<file path="src/rtl/lpif_txrx_x2_asym1_full_dstrm_tx.sv">
// ---------------------------------------------------------------------------
// lpif_txrx_x2_asym1_full_dstrm_tx
//
// Master-end downstream transmitter for the x2 asym1 full LPIF link.
// The 75-bit LPIF downstream word is registered (stage 1). It is then packed
// into two 40-bit PHY lanes (stage 2): bit 39 of each lane is the marker,
// bit 0 is the strobe, and bits 38:1 carry 38 word bits per lane.
// An OFFLINE/SYNC/ONLINE sequencer gates which words reach the pins:
//   OFFLINE : lanes all zero
//   SYNC    : SYNC_CYCLES idle words (payload zero, marker + strobe present)
//   ONLINE  : stage-1 word packed verbatim
// The input-to-pin latency is two cycles.
//
// Parameters
//   STB_INTERVAL  cycles between strobe insertions (2..255)
//   SYNC_CYCLES   idle+strobe words sent before data (1..65535)
//
// Ports
//   clk_wr           link clock
//   rst_wr_n         asynchronous active-low reset
//   tx_online        PHY tx ready; low forces OFFLINE on the next edge
//   tx_mrk_userbit   marker slot value (every SYNC/ONLINE word)
//   tx_stb_userbit   strobe slot value on strobe cycles
//   dstrm_*          LPIF downstream word fields
//   tx_phy0/1        lane 0 / lane 1 (word bits 37:0 / 75:38)
//   tx_link_up       high while words are being packed in ONLINE
//   tx_debug_status  {state[1:0], 2'b0, drop_cnt[11:0], word_cnt[15:0]},
//                    one cycle behind the live state and counters
// ---------------------------------------------------------------------------
module lpif_txrx_x2_asym1_full_dstrm_tx #(
  parameter int STB_INTERVAL = 16,
  parameter int SYNC_CYCLES  = 32
) (
  input  logic        clk_wr,
  input  logic        rst_wr_n,
  input  logic        tx_online,
  input  logic        tx_mrk_userbit,
  input  logic        tx_stb_userbit,
  input  logic [3:0]  dstrm_state,
  input  logic [1:0]  dstrm_protid,
  input  logic [63:0] dstrm_data,
  input  logic        dstrm_dvalid,
  input  logic [1:0]  dstrm_crc,
  input  logic        dstrm_crc_valid,
  input  logic        dstrm_valid,
  output logic [39:0] tx_phy0,
  output logic [39:0] tx_phy1,
  output logic        tx_link_up,
  output logic [31:0] tx_debug_status
);

  localparam int          LANES        = 2;
  localparam int          LANE_PAYLOAD = 38;
  localparam logic [7:0]  STB_LAST     = 8'(STB_INTERVAL - 1);
  localparam logic [15:0] SYNC_LAST    = 16'(SYNC_CYCLES - 1);

  // Encoding is visible in tx_debug_status, so it is fixed explicitly.
  typedef enum logic [1:0] {
    ST_OFFLINE = 2'd0,
    ST_SYNC    = 2'd1,
    ST_ONLINE  = 2'd2
  } seq_state_t;

  seq_state_t               state_reg;
  seq_state_t               state_next;
  logic [15:0]              sync_cnt_reg;
  logic [15:0]              sync_cnt_next;
  logic [7:0]               stb_cnt_reg;
  logic [7:0]               stb_cnt_next;
  logic [7:0]               stb_cnt_step;

  logic [74:0]              s1_word_reg;
  logic                     s1_valid;

  logic                     lane_en;     // marker/strobe slots active
  logic                     payload_en;  // stage-1 word reaches the lanes
  logic                     stb_slot;
  logic [75:0]              word_ext;
  logic [LANES-1:0][39:0]   lane_next;
  logic [LANES-1:0][39:0]   lane_reg;

  logic                     link_up_reg;
  logic                     link_up_next;
  logic [15:0]              word_cnt_reg;
  logic [15:0]              word_cnt_next;
  logic [11:0]              drop_cnt_reg;
  logic [11:0]              drop_cnt_next;
  logic [31:0]              status_reg;
  logic [31:0]              status_next;

  // -------------------------------------------------------------------------
  // Stage 1: capture the downstream word every cycle. Nothing downstream
  // depends on its reset value because the sequencer starts OFFLINE and the
  // counters are held in reset, so it is left without a reset.
  // -------------------------------------------------------------------------
  always_ff @(posedge clk_wr) begin
    s1_word_reg <= {dstrm_state, dstrm_protid, dstrm_data, dstrm_dvalid,
                    dstrm_crc, dstrm_crc_valid, dstrm_valid};
  end

  assign s1_valid = s1_word_reg[0];

  // -------------------------------------------------------------------------
  // Sequencer
  // -------------------------------------------------------------------------
  assign stb_cnt_step = (stb_cnt_reg == STB_LAST) ? 8'd0 : stb_cnt_reg + 8'd1;

  always_comb begin
    state_next    = state_reg;
    sync_cnt_next = sync_cnt_reg;
    stb_cnt_next  = stb_cnt_reg;
    lane_en       = 1'b0;
    payload_en    = 1'b0;

    case (state_reg)
      ST_OFFLINE: begin
        if (tx_online) begin
          state_next    = ST_SYNC;
          sync_cnt_next = 16'd0;
          // Restart the strobe phase so the first SYNC word carries strobe.
          stb_cnt_next  = 8'd0;
        end
      end
      ST_SYNC: begin
        lane_en       = 1'b1;
        stb_cnt_next  = stb_cnt_step;
        sync_cnt_next = sync_cnt_reg + 16'd1;
        if (sync_cnt_reg == SYNC_LAST) begin
          state_next = ST_ONLINE;
        end
      end
      ST_ONLINE: begin
        lane_en      = 1'b1;
        payload_en   = 1'b1;
        stb_cnt_next = stb_cnt_step;
      end
      default: begin
        // Unused encoding: fall back to OFFLINE with quiet lanes.
        state_next = ST_OFFLINE;
      end
    endcase

    // Losing the PHY overrides everything: the word now leaving stage 1 is
    // discarded and the lanes go quiet on this same edge.
    if (!tx_online) begin
      state_next = ST_OFFLINE;
      lane_en    = 1'b0;
      payload_en = 1'b0;
    end
  end

  always_ff @(posedge clk_wr or negedge rst_wr_n) begin
    if (!rst_wr_n) begin
      state_reg    <= ST_OFFLINE;
      sync_cnt_reg <= 16'd0;
      stb_cnt_reg  <= 8'd0;
    end else begin
      state_reg    <= state_next;
      sync_cnt_reg <= sync_cnt_next;
      stb_cnt_reg  <= stb_cnt_next;
    end
  end

  // -------------------------------------------------------------------------
  // Stage 2: lane packing. Bit 75 of the extended word is a constant pad so
  // lane 1 carries exactly 38 bits like lane 0.
  // -------------------------------------------------------------------------
  assign stb_slot = (stb_cnt_reg == 8'd0) ? tx_stb_userbit : 1'b0;
  assign word_ext = payload_en ? {1'b0, s1_word_reg} : 76'd0;

  genvar gi;
  generate
    for (gi = 0; gi < LANES; gi++) begin : g_lane
      assign lane_next[gi] = lane_en
        ? {tx_mrk_userbit, word_ext[LANE_PAYLOAD*gi +: LANE_PAYLOAD], stb_slot}
        : 40'd0;
    end
  endgenerate

  always_ff @(posedge clk_wr or negedge rst_wr_n) begin
    if (!rst_wr_n) begin
      lane_reg <= '0;
    end else begin
      lane_reg <= lane_next;
    end
  end

  assign tx_phy0 = lane_reg[0];
  assign tx_phy1 = lane_reg[1];

  // -------------------------------------------------------------------------
  // Link status and statistics. A valid word leaving stage 1 is either sent
  // (ONLINE with PHY ready) or dropped; the drop counter sticks at all-ones.
  // -------------------------------------------------------------------------
  assign link_up_next  = payload_en;
  assign word_cnt_next = word_cnt_reg + 16'(payload_en & s1_valid);
  assign drop_cnt_next = (!payload_en && s1_valid && (drop_cnt_reg != 12'hFFF))
                         ? drop_cnt_reg + 12'd1
                         : drop_cnt_reg;
  assign status_next   = {state_reg, 2'b00, drop_cnt_reg, word_cnt_reg};

  always_ff @(posedge clk_wr or negedge rst_wr_n) begin
    if (!rst_wr_n) begin
      link_up_reg  <= 1'b0;
      word_cnt_reg <= 16'd0;
      drop_cnt_reg <= 12'd0;
      status_reg   <= 32'd0;
    end else begin
      link_up_reg  <= link_up_next;
      word_cnt_reg <= word_cnt_next;
      drop_cnt_reg <= drop_cnt_next;
      status_reg   <= status_next;
    end
  end

  assign tx_link_up      = link_up_reg;
  assign tx_debug_status = status_reg;

endmodule
</file>
<file path="config.mk">
export PLATFORM = ihp-sg13g2
export DESIGN_NAME = lpif_txrx_x2_asym1_full_dstrm_tx
export DESIGN_NICKNAME = d
export VERILOG_FILES = /design/src/rtl/lpif_txrx_x2_asym1_full_dstrm_tx.sv
export SDC_FILE = /design/constraint.sdc
export NUM_CORES = 1
export LEC_CHECK = 0
export BUFFER_PORTS_ARGS = -buffer_cell sg13g2_buf_2
export CORE_MARGIN = 22
export CORE_UTILIZATION = 51
export DETAILED_ROUTE_END_ITERATION = 10
export PLACE_DENSITY = 0.8
export RECOVER_POWER = 50
export SLEW_MARGIN = 30
export SYNTH_ARGS = -nofsm -noshare
export SYNTH_HDL_FRONTEND = slang
export SYNTH_SLANG_ARGS = --single-unit
</file>
<file path="constraint.sdc">
create_clock -name clk_wr -period 2.9 [get_ports clk_wr]
set_clock_uncertainty 0.15 [all_clocks]
set_input_delay 0.58 -clock clk_wr [delete_from_list [all_inputs] [get_ports clk_wr]]
set_output_delay 0.58 -clock clk_wr [all_outputs]
set_load 0.02 [all_outputs]
</file>
==> flow_summary_export.csv, run 1 <==
group,metric,value,unit
outcome,outcome,"finished, final reports clean",
clock_network,clock-sinks,237,
global_routing,first_global_vias,4994,
power,p_int,6564,µW
critical_path,required,2910,ps
floorplanning,rows,44,
critical_path,worstSetupPathType,"in -> reg",
clock_network,cts_hold_buf,0,
critical_path,path_cells,"buf_1 -> nand3b_1 -> inv_1 -> buf_1 -> buf_1 -> buf_1 -> and2_1",
clock_network,tritoncts,"done",
power,leakage,0.7438,µW
placed_design,pre_cts_ws,790.3,ps
layout,syn_to_final_growth,27.25,%
critical_path,slowest_stage,"nand3b_1",
floorplanning,die_area,46040,µm²
layout,multiInputGateArea,2908,µm²
power,p_seq_share,60.9,%
layout,stdcell_count,900,
placed_design,portBuffers,189,
yosys,syn_area,14840,µm²
global_routing,antenna_found_initial,0,
yosys,synth_cells,569,
global_routing,grt_use_metal3,11.36,%
routing,viasPerCell,5.157,
yosys,synth_top_area_share,78.26,%
power,switchingPower,1109,µW
global_routing,grtUsageTotal,7.031,%
clock_network,cts_buffers,39,
yosys,ys_ff_latch,237,
sta,rsz0062_at_grt,"false",
clock_network,cts_max_path_buffers,3,
routing,drtIter0Drc,127,
placed_design,place.gp.congestion,0.5874,
critical_path,cp_common_cell,"buf_1",
critical_path,cp_slowest_stage_delay,300,ps
layout,nNetsFinal,979,
floorplanning,die_x,214.6,µm
sta,tns,0,ps
sta,final_max_slew_viol_count,0,
yosys,synth.area.top_cells,"dfrbpq_1, and2_1, xnor2_1, mux2_1, nor2_1",
global_routing,gr-usage-metal2,17.45,%
critical_path,crit_path_end_kind,"flop",
global_routing,grt_start_max_net_pins,9,
sta,finalHoldViolations,0,
job,cap_violations,0,
clock_network,insertion_delay,280,ps
clock_network,cts_resized,0,
critical_path,cp.arrival,1910,ps
sta,fmax,527.7,MHz
power,p_comb_share,3.5,%
min_path,hold_path_class,"reg -> reg",
routing,vias,4641,
yosys,synthDistinctLibCells,31,
routing,drt_wl_total,24140,µm
routing,antenna_left,0,
global_routing,grt.busiest_layer,"Metal2",
floorplanning,io_pins,193,
sta,drv_fanout,0,
sta,tightestPinTransition,326.3,ps
critical_path,cp_max_fo,8,
routing,drc,0,
yosys,yosysWarnings,1,
clock_network,root_buffer,"buf_8",
placed_design,place.detailed.hpwl,18950,µm
sta,post-route-period-util,65.34,%
yosys,seq_area_frac_synth,78.26,%
sta,fin_ws,1005,ps
power,ir_drop,3.125,mV
yosys,avgSynthCellArea,26.07,µm²
critical_path,start_kind,"primary input",
floorplanning,core_area,28340,µm²
yosys,yosys.area.top_type,"dfrbpq_1",
clock_network,clk_pin_slew,20,ps
layout,diodes,0,
routing,wl_per_cell,26.83,µm
sta,finalCriticalPeriod,1895,ps
layout,largest_register_ffs,75,
layout,fill_cells,1215,
placed_design,post-place-cells,858,
layout,drive_above_1_share,21.67,%
floorplanning,start_util,52.35,%
power,swShare,14.46,%
layout,regArea,11610,µm²
critical_path,path_buf_inv,5,
routing,dr.pass1.iters,4,
floorplanning,nWellTaps,0,
sta,maxSlewHeadroom,86.99,%
floorplanning,fp.dieH,214.6,µm
critical_path,cp_top_family,"buffers and inverters",
clock_network,h-tree-depth,3,
yosys,synth_flop_cell,"dfrbpq_1",
global_routing,use_metal4,0,%
sta,setup_viol,0,
power,clkPwrFrac,35.6,%
clock_network,post_cts.repair.setup_buffers,0,
global_routing,grt_pass1_wl,36150,µm
global_routing,grt-ovfl-total,0,
power,power-per-cell-area,406.5,nW/µm²
==> layout make-up <==
| type | instances | share of cell area [%] |
|---|---|---|
| Multi-Input combinational cell | 284 | 15.41 |
| Timing Repair Buffer | 235 | 10.47 |
| Inverter | 24 | 0.6920 |
| Sequential cell | 237 | 61.50 |
| Clock buffer | 42 | 8.938 |
| Tie cell | 78 | 2.999 |
==> synthesized netlist by cell type (5+ instances only) <==
cell type  instances
o21ai_1           12
nor4_1            10
dfrbpq_1         237
a21oi_1           11
nand2_1           23
inv_1             24
nand2b_1           5
xnor2_1           17
buf_1             18
a21o_1             5
xor2_1             9
a22oi_1            5
mux2_1            13
nor3_1            11
and2_1            84
nor2_1            28
nand4_1           12
and3_1             5
nand3_1           18
==> metal layers <==
layer / part of all wire, % / vias to the layer above / wire (µm)
Metal1: - / 2644 / -
Metal2: 55 / 1953 / 13200
Metal3: 44 / 44 / 10720
Metal4: 0.92 / 0 / 223
Metal5: 0 / - / 0
==> cell families (layout without fill, tap and decap cells) <==
kind of cell / after synthesis / in the layout / share of synthesized area [%]
AO/OA/AOI/OAI: 34 / 34 / 2.298
other: 2 / 78 / 0.09784
flip-flops: 237 / 237 / 78.26
AND/OR/NAND/NOR: 211 / 211 / 13.17
XOR/XNOR: 26 / 26 / 2.544
multiplexers: 13 / 13 / 1.590
buffers and inverters: 46 / 301 / 2.042
==> worst paths after layout <==
kind                       slack [ps]              from  depth (start not counted)                   to
max                              1010         tx_online                          7          tx_phy0[28]
min                                70  word_cnt_reg[15]                          0  tx_debug_status[15]
max reg2reg                      1150      state_reg[1]                          6          tx_phy0[28]
min reg2reg                        70  word_cnt_reg[15]                          0  tx_debug_status[15]
max in group asynchronous        1410          rst_wr_n                          5      sync_cnt_reg[3]
min in group asynchronous         590          rst_wr_n                          2  tx_debug_status[24]
==> stage by stage <==
| stage | cell area (µm²) | total power (µW) | utilization (%) | hold slack (ps) |
|---|---|---|---|---|
| 6_report | 18880 | 7675 | 66.61 | 68.25 |
| 4_1_cts | 18950 | 7730 | 66.88 | 67.19 |
| 3_5_place_dp | 17270 | 4979 | 60.92 | 57.58 |
| 5_1_grt | 18880 | 7883 | 66.61 | 73.86 |
| 3_3_place_gp | 17270 | 4971 | 60.92 | 56.42 |
| 2_1_floorplan | 15390 | 4820 | - | 43.02 |
==> power by group through the flow <==
stage	Sequential [µW]	Clock (µW)	Combinational, µW
finish	4670	2730	268
detailed placement	4710	0	273
global route	4690	2900	297
floorplan	4720	0	99.0
CTS	4680	2780	274
global placement	4700	0	269
==> layout by cell type (no fill, tap or decap), types with 9 or more instances in the layout <==
master	n
xnor2_1	17
xor2_1	9
nand2_1	23
tiehi	75
buf_2	149
buf_8	10
buf_1	86
nor2_1	28
buf_16	32
and2_1	84
nor3_1	11
nor4_1	10
nand3_1	18
dfrbpq_1	237
inv_1	24
o21ai_1	12
mux2_1	13
a21oi_1	11
nand4_1	12
Note: power is estimated with default switching activity, not from simulation.
==> run 2: changes to the inputs <==
==> constraint.sdc (replaced) <==
create_clock -name clk_wr -period 1.9 [get_ports clk_wr]
set_clock_uncertainty 0.15 [all_clocks]
set_input_delay 0.38 -clock clk_wr [delete_from_list [all_inputs] [get_ports clk_wr]]
set_output_delay 0.38 -clock clk_wr [all_outputs]
set_load 0.02 [all_outputs]
==> run 2 against run 1 <==
Via count up 2.2%. Die area unchanged. Clock-buffer cell count unchanged. Highest routed layer unchanged.
==> flow_summary_export.csv, run 2 (synthesized netlist as in run 1, its figures left out) <==
group,metric,value,unit
critical_path,worstSetupPathType,"reg -> reg",
power,switchingPower,1697,µW
global_routing,grt.busiest_layer,"Metal2",
routing,drt_wl_total,24880,µm
floorplanning,rows,44,
sta,fmax,651.2,MHz
layout,syn_to_final_growth,28.15,%
clock_network,clock-sinks,237,
global_routing,grt-ovfl-total,0,
floorplanning,core_area,28340,µm²
clock_network,h-tree-depth,3,
global_routing,antenna_found_initial,0,
layout,diodes,0,
clock_network,clk_pin_slew,30,ps
placed_design,portBuffers,189,
routing,drc,0,
layout,drive_above_1_share,25.52,%
floorplanning,io_pins,193,
critical_path,cp.arrival,1550,ps
job,cap_violations,0,
sta,final_max_slew_viol_count,0,
floorplanning,die_x,214.6,µm
global_routing,first_global_vias,4944,
floorplanning,start_util,52.35,%
placed_design,place.gp.congestion,0.5902,
placed_design,post-place-cells,861,
sta,hold_slack,32.40,ps
sta,tightestPinTransition,343.3,ps
critical_path,cp_max_fo,6,
placed_design,place.detailed.hpwl,19090,µm
global_routing,gr-usage-metal2,18.78,%
floorplanning,nWellTaps,0,
clock_network,root_buffer,"buf_8",
layout,utilization,67.09,%
routing,viasPerCell,5.239,
critical_path,start_kind,"flop",
layout,largest_register_ffs,75,
sta,finalHoldViolations,0,
routing,drtIter0Drc,167,
min_path,hold_path_class,"in -> reg",
sta,rsz0062_at_grt,"false",
floorplanning,die_area,46040,µm²
sta,post-route-period-util,80.83,%
routing,wl_per_cell,27.49,µm
clock_network,cts_max_path_buffers,3,
sta,setup_viol,0,
global_routing,grt_use_metal3,11.14,%
global_routing,grtUsageTotal,7.285,%
power,leakage,0.7335,µW
power,clkPwrFrac,35.6,%
routing,vias,4741,
sta,maxSlewHeadroom,86.31,%
power,ir_drop,6.971,mV
sta,tns,0,ps
layout,final_cell_mix,"dfrbpq_1, buf_2, and2_1",
clock_network,cts_resized,0,
power,p_seq_share,60.9,%
layout,nNetsFinal,984,
clock_network,insertion_delay,290,ps
critical_path,required,1910,ps
layout,stdcell_count,905,
power,power-per-cell-area,616.5,nW/µm²
routing,antenna_left,0,
power,p_comb_share,3.5,%
global_routing,grt_pass1_wl,37070,µm
global_routing,grt_start_max_net_pins,9,
sta,finalCriticalPeriod,1536,ps
outcome,outcome,"finished, final reports clean",
layout,layout_commonest_cell,"dfrbpq_1",
power,swShare,14.48,%
clock_network,tritoncts,"done",
global_routing,use_metal4,0.1274,%
routing,dr.pass1.iters,4,
floorplanning,fp.dieH,214.6,µm
clock_network,cts_buffers,39,
power,p_int,10020,µW
critical_path,crit_path_end_kind,"flop",
sta,drv_fanout,0,
run 2: changes by cell type in the layout (fill, tap and decap cells not counted):
cell,before,now
dlygate4sd3_1,0,2
buf_2,149,184
buf_1,86,53
buf_8,10,11
run 2: cell type report:
| class | instances | area [µm²] |
|---|---|---|
| Clock buffer | 42 | 1687 |
| Fill cell | 1227 | 9328 |
| Inverter | 24 | 130.6 |
| Multi-Input combinational cell | 284 | 2908 |
| Sequential cell | 237 | 11610 |
| Tie cell | 78 | 566.1 |
| Timing Repair Buffer | 240 | 2110 |
run 2: worst paths after layout:
kind,to,slack (ps),cells after the start,start
min in group asynchronous,sync_cnt_reg[14],420,2,rst_wr_n
max in group asynchronous,tx_phy1[10],630,4,rst_wr_n
worst max-delay path,drop_cnt_reg[10],360,5,state_reg[0]
worst min-delay path,s1_word_reg[0],30,1,dstrm_valid
worst min register to register,tx_debug_status[2],70,0,word_cnt_reg[2]
worst max register to register,drop_cnt_reg[10],360,5,state_reg[0]
run 2: per-stage QoR:
| step | area [µm²] | worst slack [ps] | power (µW) |
|---|---|---|---|
| CTS | 19030 | 380.4 | 11790 |
| finish | 19010 | 364.3 | 11720 |
| floorplan | 15390 | 534.7 | 7356 |
| detailed placement | 17350 | 160.0 | 7607 |
| global route | 19010 | 262.3 | 12010 |
| global placement | 17350 | 201.4 | 7592 |
run 2: routing by layer:
| metal | wire (µm) | share of wire (%) | vias up |
|---|---|---|---|
| Metal1 | - | - | 2666 |
| Metal2 | 13870 | 56 | 2038 |
| Metal3 | 10770 | 43 | 37 |
| Metal4 | 236 | 0.95 | 0 |
| Metal5 | 0 | 0 | - |
run 2: what timing repair did:
| item | in CTS | in global routing |
|---|---|---|
| setup buffers | 0 | 0 |
| hold endpoints to repair | 0 | 2 |
| hold buffers | 0 | 2 |
run 2: power groups by stage:
stage                     Clock (µW)  Sequential, µW  Combinational [µW]
final                           4170            7140                 415
after global routing            4390            7160                 462
after global placement             0            7180                 409
after CTS                       4220            7140                 423
after floorplan                    0            7210                 151
after detailed placement           0            7190                 420
run 2: worst max-delay path, stage by stage, from the launching register on:
cell and delay [ps]:
dfrbpq_1 210, nand3b_1 150, buf_1 140, nand4_1 320, nor3_1 240, mux2_1 210
